$ cat src/rtl/trigger_sequencer.sv
// trigger_sequencer: chains single-cycle trigger pulses into one capture trigger,
// each stage gated by a [min,max] gap window. Fail counter: TRIG_SEQ_FAIL_COUNT_EN.
module trigger_sequencer #(
   parameter int pNUM_TRIGGERS = 4,
   parameter int pWINDOW_WIDTH = 16
) (
   input  logic                                         adc_sampleclk,
   input  logic                                         reset,
   input  logic                                         armed_and_ready,
   input  logic                                         active,
   input  logic [pNUM_TRIGGERS-1:0]                     trigger_in,
   input  logic [2:0]                                   cfg_last_stage,
   input  logic [(pNUM_TRIGGERS-1)*pWINDOW_WIDTH-1:0]   cfg_window_min,
   input  logic [(pNUM_TRIGGERS-1)*pWINDOW_WIDTH-1:0]   cfg_window_max,
   output logic                                         trigger,
   output logic [2:0]                                   stage,
   output logic [1:0]                                   seq_state,
   output logic                                         fail,
   output logic [15:0]                                  fail_count
);

   localparam int CFGW = (pNUM_TRIGGERS-1)*pWINDOW_WIDTH;
   localparam logic [2:0] LAST_MAX = 3'(pNUM_TRIGGERS-1);
   localparam logic [pWINDOW_WIDTH-1:0] ONES = '1;
   localparam logic [pWINDOW_WIDTH-1:0] ONE =
      {{(pWINDOW_WIDTH-1){1'b0}}, 1'b1};

   typedef enum logic [1:0] {
      S_IDLE       = 2'd0,
      S_WAIT_FIRST = 2'd1,
      S_WAIT_NEXT  = 2'd2,
      S_DONE       = 2'd3
   } state_e;

   state_e                     state_q, state_d;
   logic [2:0]                 stage_q, stage_d;
   logic [pWINDOW_WIDTH-1:0]   cnt_q, cnt_d;
   logic                       trig_q, trig_d;
   logic                       fail_q, fail_d;
   logic [2:0]                 last_q, last_d;
   logic [CFGW-1:0]            min_q, min_d;
   logic [CFGW-1:0]            max_q, max_d;

   logic                       running;
   logic                       ev;
   logic [pWINDOW_WIDTH-1:0]   win_min;
   logic [pWINDOW_WIDTH-1:0]   win_max;
   logic [pWINDOW_WIDTH-1:0]   min_eff;
   logic [pWINDOW_WIDTH-1:0]   gap;
   logic [pWINDOW_WIDTH-1:0]   gap_next;
   logic                       in_window;
   logic                       timeout;

   assign running = active & armed_and_ready;

   // Select the awaited source bit and its window bounds for the current stage.
   always_comb begin
      ev      = 1'b0;
      win_min = '0;
      win_max = '0;
      for (int k = 0; k < pNUM_TRIGGERS; k++) begin
         if (stage_q == 3'(k)) ev = trigger_in[k];
      end
      for (int k = 1; k < pNUM_TRIGGERS; k++) begin
         if (stage_q == 3'(k)) begin
            win_min = min_q[(k-1)*pWINDOW_WIDTH +: pWINDOW_WIDTH];
            win_max = max_q[(k-1)*pWINDOW_WIDTH +: pWINDOW_WIDTH];
         end
      end
   end

   // Gap of an event this cycle, and of one arriving next cycle (both saturating).
   always_comb begin
      gap       = (cnt_q == ONES) ? ONES : cnt_q + ONE;
      gap_next  = (gap == ONES) ? ONES : gap + ONE;
      min_eff   = (win_min == '0) ? ONE : win_min;
      in_window = (gap >= min_eff) && (gap <= win_max);
      timeout   = gap_next > win_max;
   end

   // Next-state and registered-output logic of the sequencing FSM.
   always_comb begin
      state_d = state_q;
      stage_d = stage_q;
      cnt_d   = cnt_q;
      trig_d  = 1'b0;
      fail_d  = 1'b0;
      last_d  = last_q;
      min_d   = min_q;
      max_d   = max_q;
      if (!running) begin
         state_d = S_IDLE;
         stage_d = '0;
         cnt_d   = '0;
      end else begin
         unique case (state_q)
            S_IDLE: begin
               last_d  = (cfg_last_stage > LAST_MAX) ?
                         LAST_MAX : cfg_last_stage;
               min_d   = cfg_window_min;
               max_d   = cfg_window_max;
               state_d = S_WAIT_FIRST;
               stage_d = '0;
               cnt_d   = '0;
            end
            S_WAIT_FIRST: begin
               // A stage-0 pulse coinciding with a fail pulse is discarded.
               if (trigger_in[0] && !fail_q) begin
                  if (last_q == 3'd0) begin
                     trig_d  = 1'b1;
                     state_d = S_DONE;
                  end else begin
                     stage_d = 3'd1;
                     cnt_d   = '0;
                     state_d = S_WAIT_NEXT;
                  end
               end
            end
            S_WAIT_NEXT: begin
               cnt_d = gap;
               if (ev && in_window) begin
                  if (stage_q == last_q) begin
                     trig_d  = 1'b1;
                     state_d = S_DONE;
                  end else begin
                     stage_d = stage_q + 3'd1;
                     cnt_d   = '0;
                  end
               end else if (ev || timeout) begin
                  fail_d  = 1'b1;
                  state_d = S_WAIT_FIRST;
                  stage_d = '0;
                  cnt_d   = '0;
               end
            end
            S_DONE: begin
               state_d = S_DONE;
            end
            default: begin
               state_d = S_IDLE;
            end
         endcase
      end
   end

   // Sequencer state and configuration registers.
   always_ff @(posedge adc_sampleclk) begin
      if (reset) begin
         state_q <= S_IDLE;
         stage_q <= '0;
         cnt_q   <= '0;
         trig_q  <= 1'b0;
         fail_q  <= 1'b0;
         last_q  <= '0;
         min_q   <= '0;
         max_q   <= '0;
      end else begin
         state_q <= state_d;
         stage_q <= stage_d;
         cnt_q   <= cnt_d;
         trig_q  <= trig_d;
         fail_q  <= fail_d;
         last_q  <= last_d;
         min_q   <= min_d;
         max_q   <= max_d;
      end
   end

   assign trigger   = trig_q;
   assign stage     = stage_q;
   assign seq_state = state_q;
   assign fail      = fail_q;

`ifdef TRIG_SEQ_FAIL_COUNT_EN
   logic [15:0] fcnt_q, fcnt_d;

   // Saturating fail tally, cleared whenever a new arming starts.
   always_comb begin
      fcnt_d = fcnt_q;
      if (running && state_q == S_IDLE) begin
         fcnt_d = '0;
      end else if (fail_d && fcnt_q != 16'hFFFF) begin
         fcnt_d = fcnt_q + 16'd1;
      end
   end

   // Fail counter register.
   always_ff @(posedge adc_sampleclk) begin
      if (reset) fcnt_q <= '0;
      else       fcnt_q <= fcnt_d;
   end

   assign fail_count = fcnt_q;
`else
   assign fail_count = '0;
`endif

endmodule

$ cat config.mk
export PLATFORM = asap7
export DESIGN_NAME = trigger_sequencer
export DESIGN_NICKNAME = d
export VERILOG_FILES = /design/src/rtl/trigger_sequencer.sv
export SDC_FILE = /design/constraint.sdc
export NUM_CORES = 1
export LEC_CHECK = 0
export BUFFER_PORTS_ARGS = -buffer_cell BUFx2_ASAP7_75t_R
export CAP_MARGIN = 20
export CORE_MARGIN = 1
export CORE_UTILIZATION = 55
export CORNER = WC
export CTS_BUF_LIST = BUFx8_ASAP7_75t_R
export DETAILED_ROUTE_END_ITERATION = 6
export GPL_TIMING_DRIVEN = 1
export PLACE_DENSITY = 0.81
export SLEW_MARGIN = 20
export SYNTH_ARGS = -nofsm -noshare
export SYNTH_HDL_FRONTEND = slang
export SYNTH_SLANG_ARGS = --single-unit
$ cat constraint.sdc
# times in ps, capacitances in fF
create_clock -name adc_sampleclk -period 910 [get_ports adc_sampleclk]
set_input_delay 91 -clock adc_sampleclk [delete_from_list [all_inputs] [get_ports adc_sampleclk]]
set_output_delay 91 -clock adc_sampleclk [all_outputs]
set_load 10 [all_outputs]
==> results_dict.tcl, run 1 <==
set metrics [dict create \
    finalPower_mw 0.2971 \
    min_from "cfg_window_min[29]" \
    start_util_pct 56.01 \
    grt_pass1_wl_mm 4.208 \
    syn_area_per_cell_um2 0.1203 \
    grt-busiest-layer "M2" \
    period_share_pct 98.12 \
    hold_viol_final 0 \
    post-place-cells 1175 \
    gp_congestion 0.6075 \
    vias 9583 \
    drive_gt1_share_pct 49.27 \
    setup_violations 0 \
    yosys_warnings 1 \
    wl_mm 2.666 \
    status "completed" \
    dr_wl_m4_um 324 \
    place_area_um2 130.9 \
    drt_iter0_drc 399 \
    gr-usage-m4_pct 3.140 \
    synth.top_cell.area_share_pct 27.26 \
    grt_use_total_pct 10.70 \
    tightest_slew_ps 291.6 \
    critPathKind "flip-flop to flip-flop" \
    yosysTopAreaCell "DFFHQNx1" \
    final_core_util_pct 59.14 \
    ys_ff_latch 121 \
    reg2reg_depth 15 \
    grt_util_m2_pct 25.17 \
    timing.fmax_mhz 1120 \
    overflow 0 \
    wl_per_cell_um 2.200 \
    synth_common_cells "BUFx2 (175), NAND2x1 (138), OA211x2 (126)" \
    worst-path-max-fanout 15 \
    dr.pass1.iters 6 \
    portBuffers 113 \
    startpoint_type "flip-flop" \
    cts_max_level 4 \
    fin_nets 1194 \
    syn_to_final_growth_pct 5.588 \
    slew_headroom_pct 8.867 \
    ys_async_sr_fraction_pct 0 \
    r2r_start "cnt_q[1]" \
    p_per_area_mw_per_mm2 2174 \
    skew_ps 8.475 \
    critical_path_arrival_ps 970 \
    min_path_cells 2 \
    io_pins 130 \
    r2r_end "cnt_q[11]" \
    hold_end "min_q[29]" \
    final.fill_count 1199 \
    fin_cells 1212 \
    design_area_um2 136.6 \
    cts_root_buffer "BUFx8" \
    reg2reg_slack_ps 17 \
    irDropWorstVdd_mv 1.110 \
    syn-cell-area_um2 129.4 \
    clk_pin_slew_ps 25 \
    holdBufCountCts 0 \
    cts_tree "built" \
    m3_length_mm 1.284 \
    diodes 0 \
    syn_inst 1076 \
    min_period_ps 892.9 \
    p_leak_nw 1884 \
    drc 0 \
    fin_hold_ws_ps 45.44 \
    synth_most_common_cell "BUFx2" \
    clockBufferDepth 2 \
    drv_cap 0 \
    use_m3_pct 21.22 \
    clk_latency_ps 94 \
    end_kind "flip-flop" \
    hold_class "primary input to flip-flop" \
    dieHeight_um 17.34 \
    grt_max_degree 96 \
    ys_types 51 \
    fp.coreArea_um2 231.1 \
    num_rows 56 \
    worstPathRequired_ps 987 \
    yosysSeqAreaShare_pct 27.26 \
    synthFlopType "DFFHQNx1" \
    grt_pass1_vias 8698 \
    ys_top_cells_by_area "DFFHQNx1 (27%), OA211x2 (11%), BUFx2 (9.9%)" \
    antenna_left 0 \
    vias_per_cell 7.907 \
    drv_slew 0 \
    wl_m2_um 978 \
    cts.sinks 121 \
    fp.dieArea_um2 300.6 \
    die_w_um 17.34 \
    dp_hpwl_mm 2.052 \
    cts_made_buffers 17 \
]
## report_power, final
group / internal (mW) / switching (mW)
clock network: 0.0597 / 0.0570
registers: 0.133 / 0.00538
logic: 0.0210 / 0.0189
## cell families (layout without fill, tap and decap cells)
| group | Yosys count | after routing | share of synthesized area (%) |
|---|---|---|---|
| and+or+nand+nor | 339 | 339 | 24.29 |
| other | 1 | 16 | 0.03380 |
| AOI/OAI and AO/OA | 324 | 324 | 30.18 |
| buffers and inverters | 252 | 261 | 13.67 |
| xor gates and xnor gates | 27 | 27 | 3.346 |
| DFF | 121 | 121 | 27.26 |
| adders and majority gates | 12 | 12 | 1.217 |
## how the worst max path moves through the flow
stage / startpoint / depth (start not counted) / slack, ps / to
6_report: cnt_q[1] / 15 / 17 / cnt_q[11]
5_1_grt: cnt_q[1] / 15 / -2 / stage[0]
4_1_cts: cnt_q[2] / 15 / 4 / cnt_q[11]
3_5_place_dp: cnt_q[2] / 15 / 12 / cnt_q[11]
3_3_place_gp: cnt_q[2] / 15 / 22 / stage[0]
2_1_floorplan: cnt_q[3] / 17 / 1 / cnt_q[9]
## area by class of cell
cell class | instances | area, um^2 | share of cell area (%)
Tap cell | 112 | 3.266 | 2.390
Sequential cell | 121 | 35.33 | 25.85
Multi-Input combinational cell | 702 | 76.55 | 56.02
Inverter | 55 | 2.449 | 1.793
Tie cell | 16 | 0.6998 | 0.5122
Timing Repair Buffer | 174 | 13.18 | 9.646
Clock buffer | 18 | 3.149 | 2.305
Clock inverter | 14 | 2.027 | 1.483
## what timing repair did
item,4_1_cts,5_1_grt
setup buffers,0,5
gates resized for setup,0,4
endpoints found under the setup margin,0,19
## flip-flops by register name, indices dropped and copies added (netlist names)
name / flops
last_q: 2
stage: 3
cnt_q: 16
trigger: 1
max_q: 48
seq_state: 2
fail: 1
min_q: 48
## placed cells by master (no fill, tap or decap), types with 3 or more instances in the layout
cell      instances
NAND2x1         138
AND5x1            6
INVx6             4
BUFx6f            5
AOI21x1          13
OR4x2             8
OA21x2           43
DFFHQNx2          3
INVx1            53
OA211x2         126
XNOR2x2          24
AOI221x1          3
AND3x1           26
OAI21x1          11
TIELOx1          16
OA22x2            7
BUFx2           162
AOI22x1           4
AO32x1            6
OA31x2            3
OAI22x1          39
OR5x1             6
BUFx3             6
OR4x1             9
AND4x1            7
AND2x2           66
OR3x1            24
NOR2x1           20
OR2x2            10
BUFx8            18
XOR2x2            3
NOR3x1            5
AO221x1           6
OR2x4             5
MAJx2            12
INVx2             3
AO211x2           5
AO21x1           47
DFFHQNx1        118
## per-layer routing
metal | vias to the layer above | part of all wire (%)
M1 | 3715 | -
M2 | 5109 | 37
M3 | 660 | 48
M4 | 99 | 12
M5 | 0 | 2.9
M6 | 0 | 0
M7 | - | 0
## critical path: stages (launching register included)
cell	delay, ps
DFFHQNx1	95
OR4x2	89
BUFx3	51
OA21x2	45
AO21x2	41
OR5x2	100
OR3x1	68
OR3x1	51
OA211x2	63
AO211x2	38
AO32x1	41
AO21x1	36
AO21x2	50
OAI21x1	26
BUFx6f	45
OAI22x1	25
## stage by stage
stage	setup TNS [ps]	worst slack, ps
2_1_floorplan	0	1.411
3_3_place_gp	0	21.55
3_5_place_dp	0	12.40
4_1_cts	0	4.020
5_1_grt	-2.960	-2.304
6_report	0	17.11
(Power assumes the default switching activity.)
==> run 2, diff against run 1 <==
--- a/config.mk
+++ b/config.mk
@@ -5,15 +5,17 @@
 export SDC_FILE = /design/constraint.sdc
 export NUM_CORES = 1
 export LEC_CHECK = 0
-export BUFFER_PORTS_ARGS = -buffer_cell BUFx2_ASAP7_75t_R
 export CAP_MARGIN = 20
+export CELL_PAD_IN_SITES_DETAIL_PLACEMENT = 1
+export CELL_PAD_IN_SITES_GLOBAL_PLACEMENT = 2
 export CORE_MARGIN = 1
-export CORE_UTILIZATION = 55
+export CORE_UTILIZATION = 38
 export CORNER = WC
 export CTS_BUF_LIST = BUFx8_ASAP7_75t_R
 export DETAILED_ROUTE_END_ITERATION = 6
+export DONT_BUFFER_PORTS = 1
 export GPL_TIMING_DRIVEN = 1
-export PLACE_DENSITY = 0.81
+export PLACE_DENSITY_LB_ADDON = 0.1
 export SLEW_MARGIN = 20
 export SYNTH_ARGS = -nofsm -noshare
 export SYNTH_HDL_FRONTEND = slang
==> run 2 against run 1 <==
Effect of this change:
- register-to-register slack about the same
- flip-flop and latch count is the same
- largest power group unchanged
- clock skew fell by 0.38 ps
- sequential share of layout area is 1.7 points higher
- die area grew 39%
- critical path type unchanged
- worst setup slack worse by 1.5 ps
- count of clock-buffer cells in the layout is 5 higher
==> results_dict.tcl, run 2 (synthesized netlist as in run 1, its figures left out) <==
set metrics [dict create \
    min_from "cfg_window_min[28]" \
    design_area_um2 128.3 \
    r2r_start "cnt_q[2]" \
    regArea_um2 35.33 \
    overflow 0 \
    fin_hold_ws_ps 21.67 \
    p_per_area_mw_per_mm2 2261 \
    setup_violations 0 \
    critPathKind "flip-flop to flip-flop" \
    m3_length_mm 1.502 \
    skew_ps 8.096 \
    multiInputGateArea_um2 76.55 \
    wl_per_cell_um 2.833 \
    p_leak_nw 1771 \
    io_pins 130 \
    drive_gt1_share_pct 43.22 \
    grt_pass1_vias 8532 \
    drv_slew 0 \
    fin_nets 1077 \
    antenna_left 0 \
    drt_iter0_drc 230 \
    grt_pass1_wl_mm 4.748 \
    mostFrequentLayoutCell "NAND2x1" \
    worst-path-max-fanout 8 \
    syn_to_final_growth_pct -0.8222 \
    cts_tree "built" \
    clk_latency_ps 93 \
    r2r_end "stage[0]" \
    hold_end "min_q[28]" \
    mostFrequentLayoutCells "NAND2x1 (138), OA211x2 (126), DFFHQNx1 (118), AND2x2 (66), INVx1 (52)" \
    critical_path_arrival_ps 978 \
    cts_max_level 4 \
    min_period_ps 894.4 \
    timing.fmax_mhz 1118 \
    wl_mm 3.165 \
    min_path_cells 1 \
    cts_made_buffers 17 \
    grt_setup_unrepaired "no" \
    end_kind "flip-flop" \
    reg2reg_slack_ps 16 \
    vias_per_cell 8.098 \
    grt_use_total_pct 9.187 \
    startpoint_type "flip-flop" \
    drc 0 \
    dr_wl_m4_um 262 \
    reg2reg_depth 15 \
    diodes 0 \
    period_share_pct 98.28 \
    dr.pass1.iters 4 \
    status "completed" \
    hold_class "primary input to flip-flop" \
    final.fill_count 1995 \
    tightest_slew_ps 214.2 \
    place_area_um2 123.5 \
    dieHeight_um 20.45 \
    irDropWorstVdd_mv 0.9362 \
    reg_top3 "max_q (48), min_q (48), cnt_q (16)" \
    slew_headroom_pct 33.07 \
    fp.dieArea_um2 418.4 \
    cts.sinks 121 \
    drv_cap 0 \
    clockBufferDepth 2 \
    num_rows 68 \
    tns_ps 0 \
    clk_pin_slew_ps 23 \
    vias 9046 \
    start_util_pct 38.28 \
    hold_viol_final 0 \
    portBuffers 0 \
    worstPathRequired_ps 994 \
    gp_congestion 0.5971 \
    fp.coreArea_um2 338.1 \
    critPathLaunch "cnt_q[2]" \
    grt_max_degree 74 \
    holdBufCountCts 0 \
    dp_hpwl_mm 2.492 \
    wl_m2_mm 1.288 \
    cts_root_buffer "BUFx8" \
    final_core_util_pct 37.96 \
    die_w_um 20.45 \
]
==> run 2: cell types whose count changed in the layout (fill, tap and decap cells not counted), sizes merged <==
cell     previous run  this run
BUF               192        80
INV                66        62
CKINVDC             3         0
==> run 2: area by class of cell <==
class	count	area share [%]
clock buffers	23	3.135
clock inverters	7	0.3862
inverters	55	1.931
multi-input cells	702	59.64
flip-flops and latches	121	27.52
well taps	136	3.090
tie cells	16	0.5453
repair buffers	57	3.749
==> run 2: critical path, stage by stage, from the launching register on <==
cell      delay [ps]
DFFHQNx1          86
BUFx2             42
OR5x2             94
OA21x2            47
AO211x2           38
OR5x1             90
BUFx3             49
OR4x2             80
OA21x2            45
OA222x2           49
AND4x2            33
AND4x1            33
AO21x1            36
AO21x2            46
OR4x1             58
OA211x2           54
==> run 2: how the worst max path moves through the flow <==
stage / to / slack, ps / depth (start not counted)
floorplan: cnt_q[9] / 1 / 17
finish: stage[0] / 16 / 15
CTS: stage[0] / 3 / 15
global route: stage[0] / 0.08 / 15
global placement: stage[0] / 18 / 15
detailed placement: stage[0] / 8 / 15
==> run 2: power breakdown <==
group	internal, mW	total, mW	switching [mW]
clock	0.0686	0.116	0.0473
sequential	0.133	0.139	0.00542
combinational	0.0162	0.0351	0.0175
total	0.218	0.290	0.0702
==> run 2: per-stage QoR <==
step / instances / setup WS, ps / power, mW
6_report: 1117 / 15.64 / 0.2902
5_1_grt: 1117 / 0.08082 / 0.2989
3_3_place_gp: 1086 / 17.52 / 0.1777
4_1_cts: 1116 / 2.916 / 0.2919
2_1_floorplan: 1091 / 1.411 / 0.1829
3_5_place_dp: 1086 / 8.101 / 0.1780
==> run 2: metal layers <==
layer,global-route usage [%],vias to the layer above,part of all wire (%)
M6,0,0,0
M2,20.47,5067,41
M1,-,3479,-
M3,18.12,393,47
M4,3.983,105,8.3
M7,0,-,0
M5,2.234,2,3.5
==> run 2: repair_timing <==
action | in CTS | in global routing
cloned | 0 | 0
pin swaps | 0 | 3
setup endpoints to repair | 1 | 19
setup buffers | 0 | 1
gates resized for setup | 1 | 6
==> run 3, diff against run 2 <==
--- a/config.mk
+++ b/config.mk
@@ -5,11 +5,12 @@
 export SDC_FILE = /design/constraint.sdc
 export NUM_CORES = 1
 export LEC_CHECK = 0
+export ABC_AREA = 1
 export CAP_MARGIN = 20
 export CELL_PAD_IN_SITES_DETAIL_PLACEMENT = 1
 export CELL_PAD_IN_SITES_GLOBAL_PLACEMENT = 2
 export CORE_MARGIN = 1
-export CORE_UTILIZATION = 38
+export CORE_UTILIZATION = 37
 export CORNER = WC
 export CTS_BUF_LIST = BUFx8_ASAP7_75t_R
 export DETAILED_ROUTE_END_ITERATION = 6
==> run 3 against run 2 <==
Effect of this change:
- synthesized cell count is 8.2% higher
- clock skew is 1.9 ps lower
- routed wire length increased by 3.0%
- critical path type unchanged
- largest power group unchanged
==> results_dict.tcl, run 3 <==
set metrics [dict create \
    fp.dieArea_um2 439.4 \
    io_pins 130 \
    hold_class "primary input to flip-flop" \
    comb_power_share_pct 12.3 \
    cpPeakStageDelay_ps 100 \
    cts_max_level 4 \
    tns_ps 0 \
    cts.sinks 121 \
    vias_per_cell 7.070 \
    overflow 0 \
    clkPwrFrac_pct 40.9 \
    finalPower_mw 0.2919 \
    path_buf_inv 6 \
    period_share_pct 96.04 \
    seq_power_share_pct 46.8 \
    drive_gt1_share_pct 31.62 \
    ys_top_cells_by_area "DFFHQNx1 (27%), OA21x2 (11%), NAND2x1 (9.9%)" \
    yosys_warnings 1 \
    timing.final.ws_setup_ps 36.03 \
    critPathSlowestCell "DFFHQNx1" \
    setup_violations 0 \
    mostFrequentLayoutCells "INVx1 (170), NAND2x1 (150), OA21x2 (148), DFFHQNx1 (121), OAI21x1 (79)" \
    synthFlopType "DFFHQNx1" \
    syn_area_per_cell_um2 0.1143 \
    status "completed" \
    cts_tree "built" \
    ys_async_sr_fraction_pct 0 \
    dieHeight_um 20.96 \
    clk_pin_slew_ps 24 \
    worstPathRequired_ps 974 \
    critical_path_arrival_ps 938 \
    syn_to_final_growth_pct 5.084 \
    yosysSeqAreaShare_pct 26.52 \
    grt_use_total_pct 9.214 \
    startpoint_type "flip-flop" \
    path_cells "NOR2x2, NAND2x2, BUFx2, NOR2x1, NAND2x1, INVx1, OAI21x1, NAND2x2, NOR2x2, NAND2x2, BUFx2, OAI21x1, XNOR2x2, NOR2x2, NAND2x2, INVx1, NAND2x1, NOR2x2, INVx1, AOI21x1, BUFx6f, OAI21x1, AOI21x1" \
    num_rows 69 \
    antenna_left 0 \
    gp_congestion 0.5661 \
    p_per_area_mw_per_mm2 2088 \
    syn_inst 1164 \
    clockBufferDepth 2 \
    place_worst_setup_slack_ps -10.68 \
    grt_pass1_wl_mm 4.936 \
    p_leak_nw 1904 \
    drv_cap 0 \
    yosysTopAreaCell "DFFHQNx1" \
    vias 9247 \
    mostFrequentLayoutCell "INVx1" \
    cts_made_buffers 17 \
    fin_cells 1308 \
    end_kind "flip-flop" \
    critPathKind "flip-flop to flip-flop" \
    worst-path-max-fanout 16 \
    place_area_um2 134.0 \
    holdBufCountCts 0 \
    cts_root_buffer "BUFx8" \
    start_util_pct 37.79 \
    reg_top3 "max_q (48), min_q (48), cnt_q (16)" \
    critPathTopFamily "simple AND/OR/NAND/NOR gates" \
    p_int_mw 0.2158 \
    min_period_ps 874.0 \
    synth.top_cell.area_share_pct 26.52 \
    wl_mm 3.261 \
    drc 0 \
    timing.fmax_mhz 1144 \
    diodes 0 \
    hold_viol_final 0 \
    wl_per_cell_um 2.493 \
    grt_setup_unrepaired "yes" \
    tightest_slew_ps 213.1 \
    post-place-cells 1264 \
    grt_pass1_vias 8865 \
    dp_hpwl_mm 2.653 \
    dr.pass1.iters 3 \
    slew_headroom_pct 33.39 \
    clk_latency_ps 92 \
    ys_types 38 \
    ys_ff_latch 121 \
    irDropWorstVdd_mv 0.7863 \
    die_w_um 20.96 \
    portBuffers 0 \
    sw_frac_of_total_pct 25.44 \
    fp.coreArea_um2 352.1 \
    drv_slew 0 \
    netSwitchingPower_mw 0.07425 \
    final.fill_count 2296 \
    synth_common_cells "INVx1 (173), NAND2x1 (150), OA21x2 (148)" \
    skew_ps 6.179 \
    design_area_um2 139.8 \
    synth_most_common_cell "INVx1" \
    drt_iter0_drc 77 \
    syn-cell-area_um2 133.1 \
    grt_max_degree 81 \
    fin_nets 1264 \
]
run 3: changes by cell type in the layout (fill, tap and decap cells not counted), moves of 21 or more:
| cell | delta |
|---|---|
| AND2x2 | -32 |
| OA211x2 | -96 |
| OA21x2 | +105 |
| NOR2x1 | +58 |
| OAI22x1 | -31 |
| OAI21x1 | +68 |
| XOR2x2 | +21 |
| AOI21x1 | +46 |
| INVx1 | +118 |
run 3: per-layer routing:
metal	wire (um)	share of wire [%]	track usage, %
M7	0	0	0
M2	1415	43	21.28
M5	118	3.6	2.728
M4	179	5.5	2.761
M3	1547	47	18.15
M6	0	0	0
run 3: kinds of logic (layout without fill, tap and decap cells):
| family | after synthesis | after routing | share of synthesized area [%] |
|---|---|---|---|
| buf+inv | 272 | 263 | 11.31 |
| flops | 121 | 121 | 26.52 |
| fa+ha+maj | 7 | 7 | 0.6903 |
| simple gates | 344 | 344 | 25.01 |
| compound gates | 390 | 390 | 32.94 |
| xor+xnor | 29 | 29 | 3.506 |
| other cells | 1 | 16 | 0.03287 |
run 3: cell type report:
type / count / area (um^2) / share of cell area (%)
Timing Repair Buffer: 56 / 4.709 / 3.368
Clock inverter: 10 / 0.8019 / 0.5735
Tap cell: 138 / 4.024 / 2.878
Sequential cell: 121 / 35.28 / 25.23
Clock buffer: 22 / 3.849 / 2.753
Tie cell: 16 / 0.6998 / 0.5005
Multi-Input combinational cell: 770 / 82.70 / 59.15
Inverter: 175 / 7.757 / 5.547
run 3: worst paths after layout:
| kind | slack, ps | start | cells past startpoint | endpoint |
|---|---|---|---|---|
| worst max-delay path | 36 | cnt_q[0] | 23 | cnt_q[9] |
| worst max register to register | 36 | cnt_q[0] | 23 | cnt_q[9] |
| worst min register to register | 101 | max_q[9] | 2 | max_q[9] |
| worst min-delay path | 22 | cfg_window_max[44] | 1 | max_q[44] |
run 3: what timing repair did:
action	in CTS	in global routing
pin swaps	1	3
resized for setup	0	4
setup endpoints to repair	16	16
setup buffers	3	7
run 3: power by group through the flow:
stage                     Sequential [mW]  Combinational (mW)  Clock (mW)
final                               0.137              0.0360       0.119
after CTS                           0.137              0.0362       0.121
after global routing                0.137              0.0380       0.126
after detailed placement            0.141              0.0360           0
after floorplan                     0.140              0.0364           0
after global placement              0.141              0.0360           0
run 3: through the flow:
stage	utilization [%]	hold WS [ps]
2_1_floorplan	-	98.10
3_3_place_gp	38.07	100.7
3_5_place_dp	38.07	101.0
4_1_cts	39.45	16.50
5_1_grt	39.71	13.68
6_report	39.71	22.46
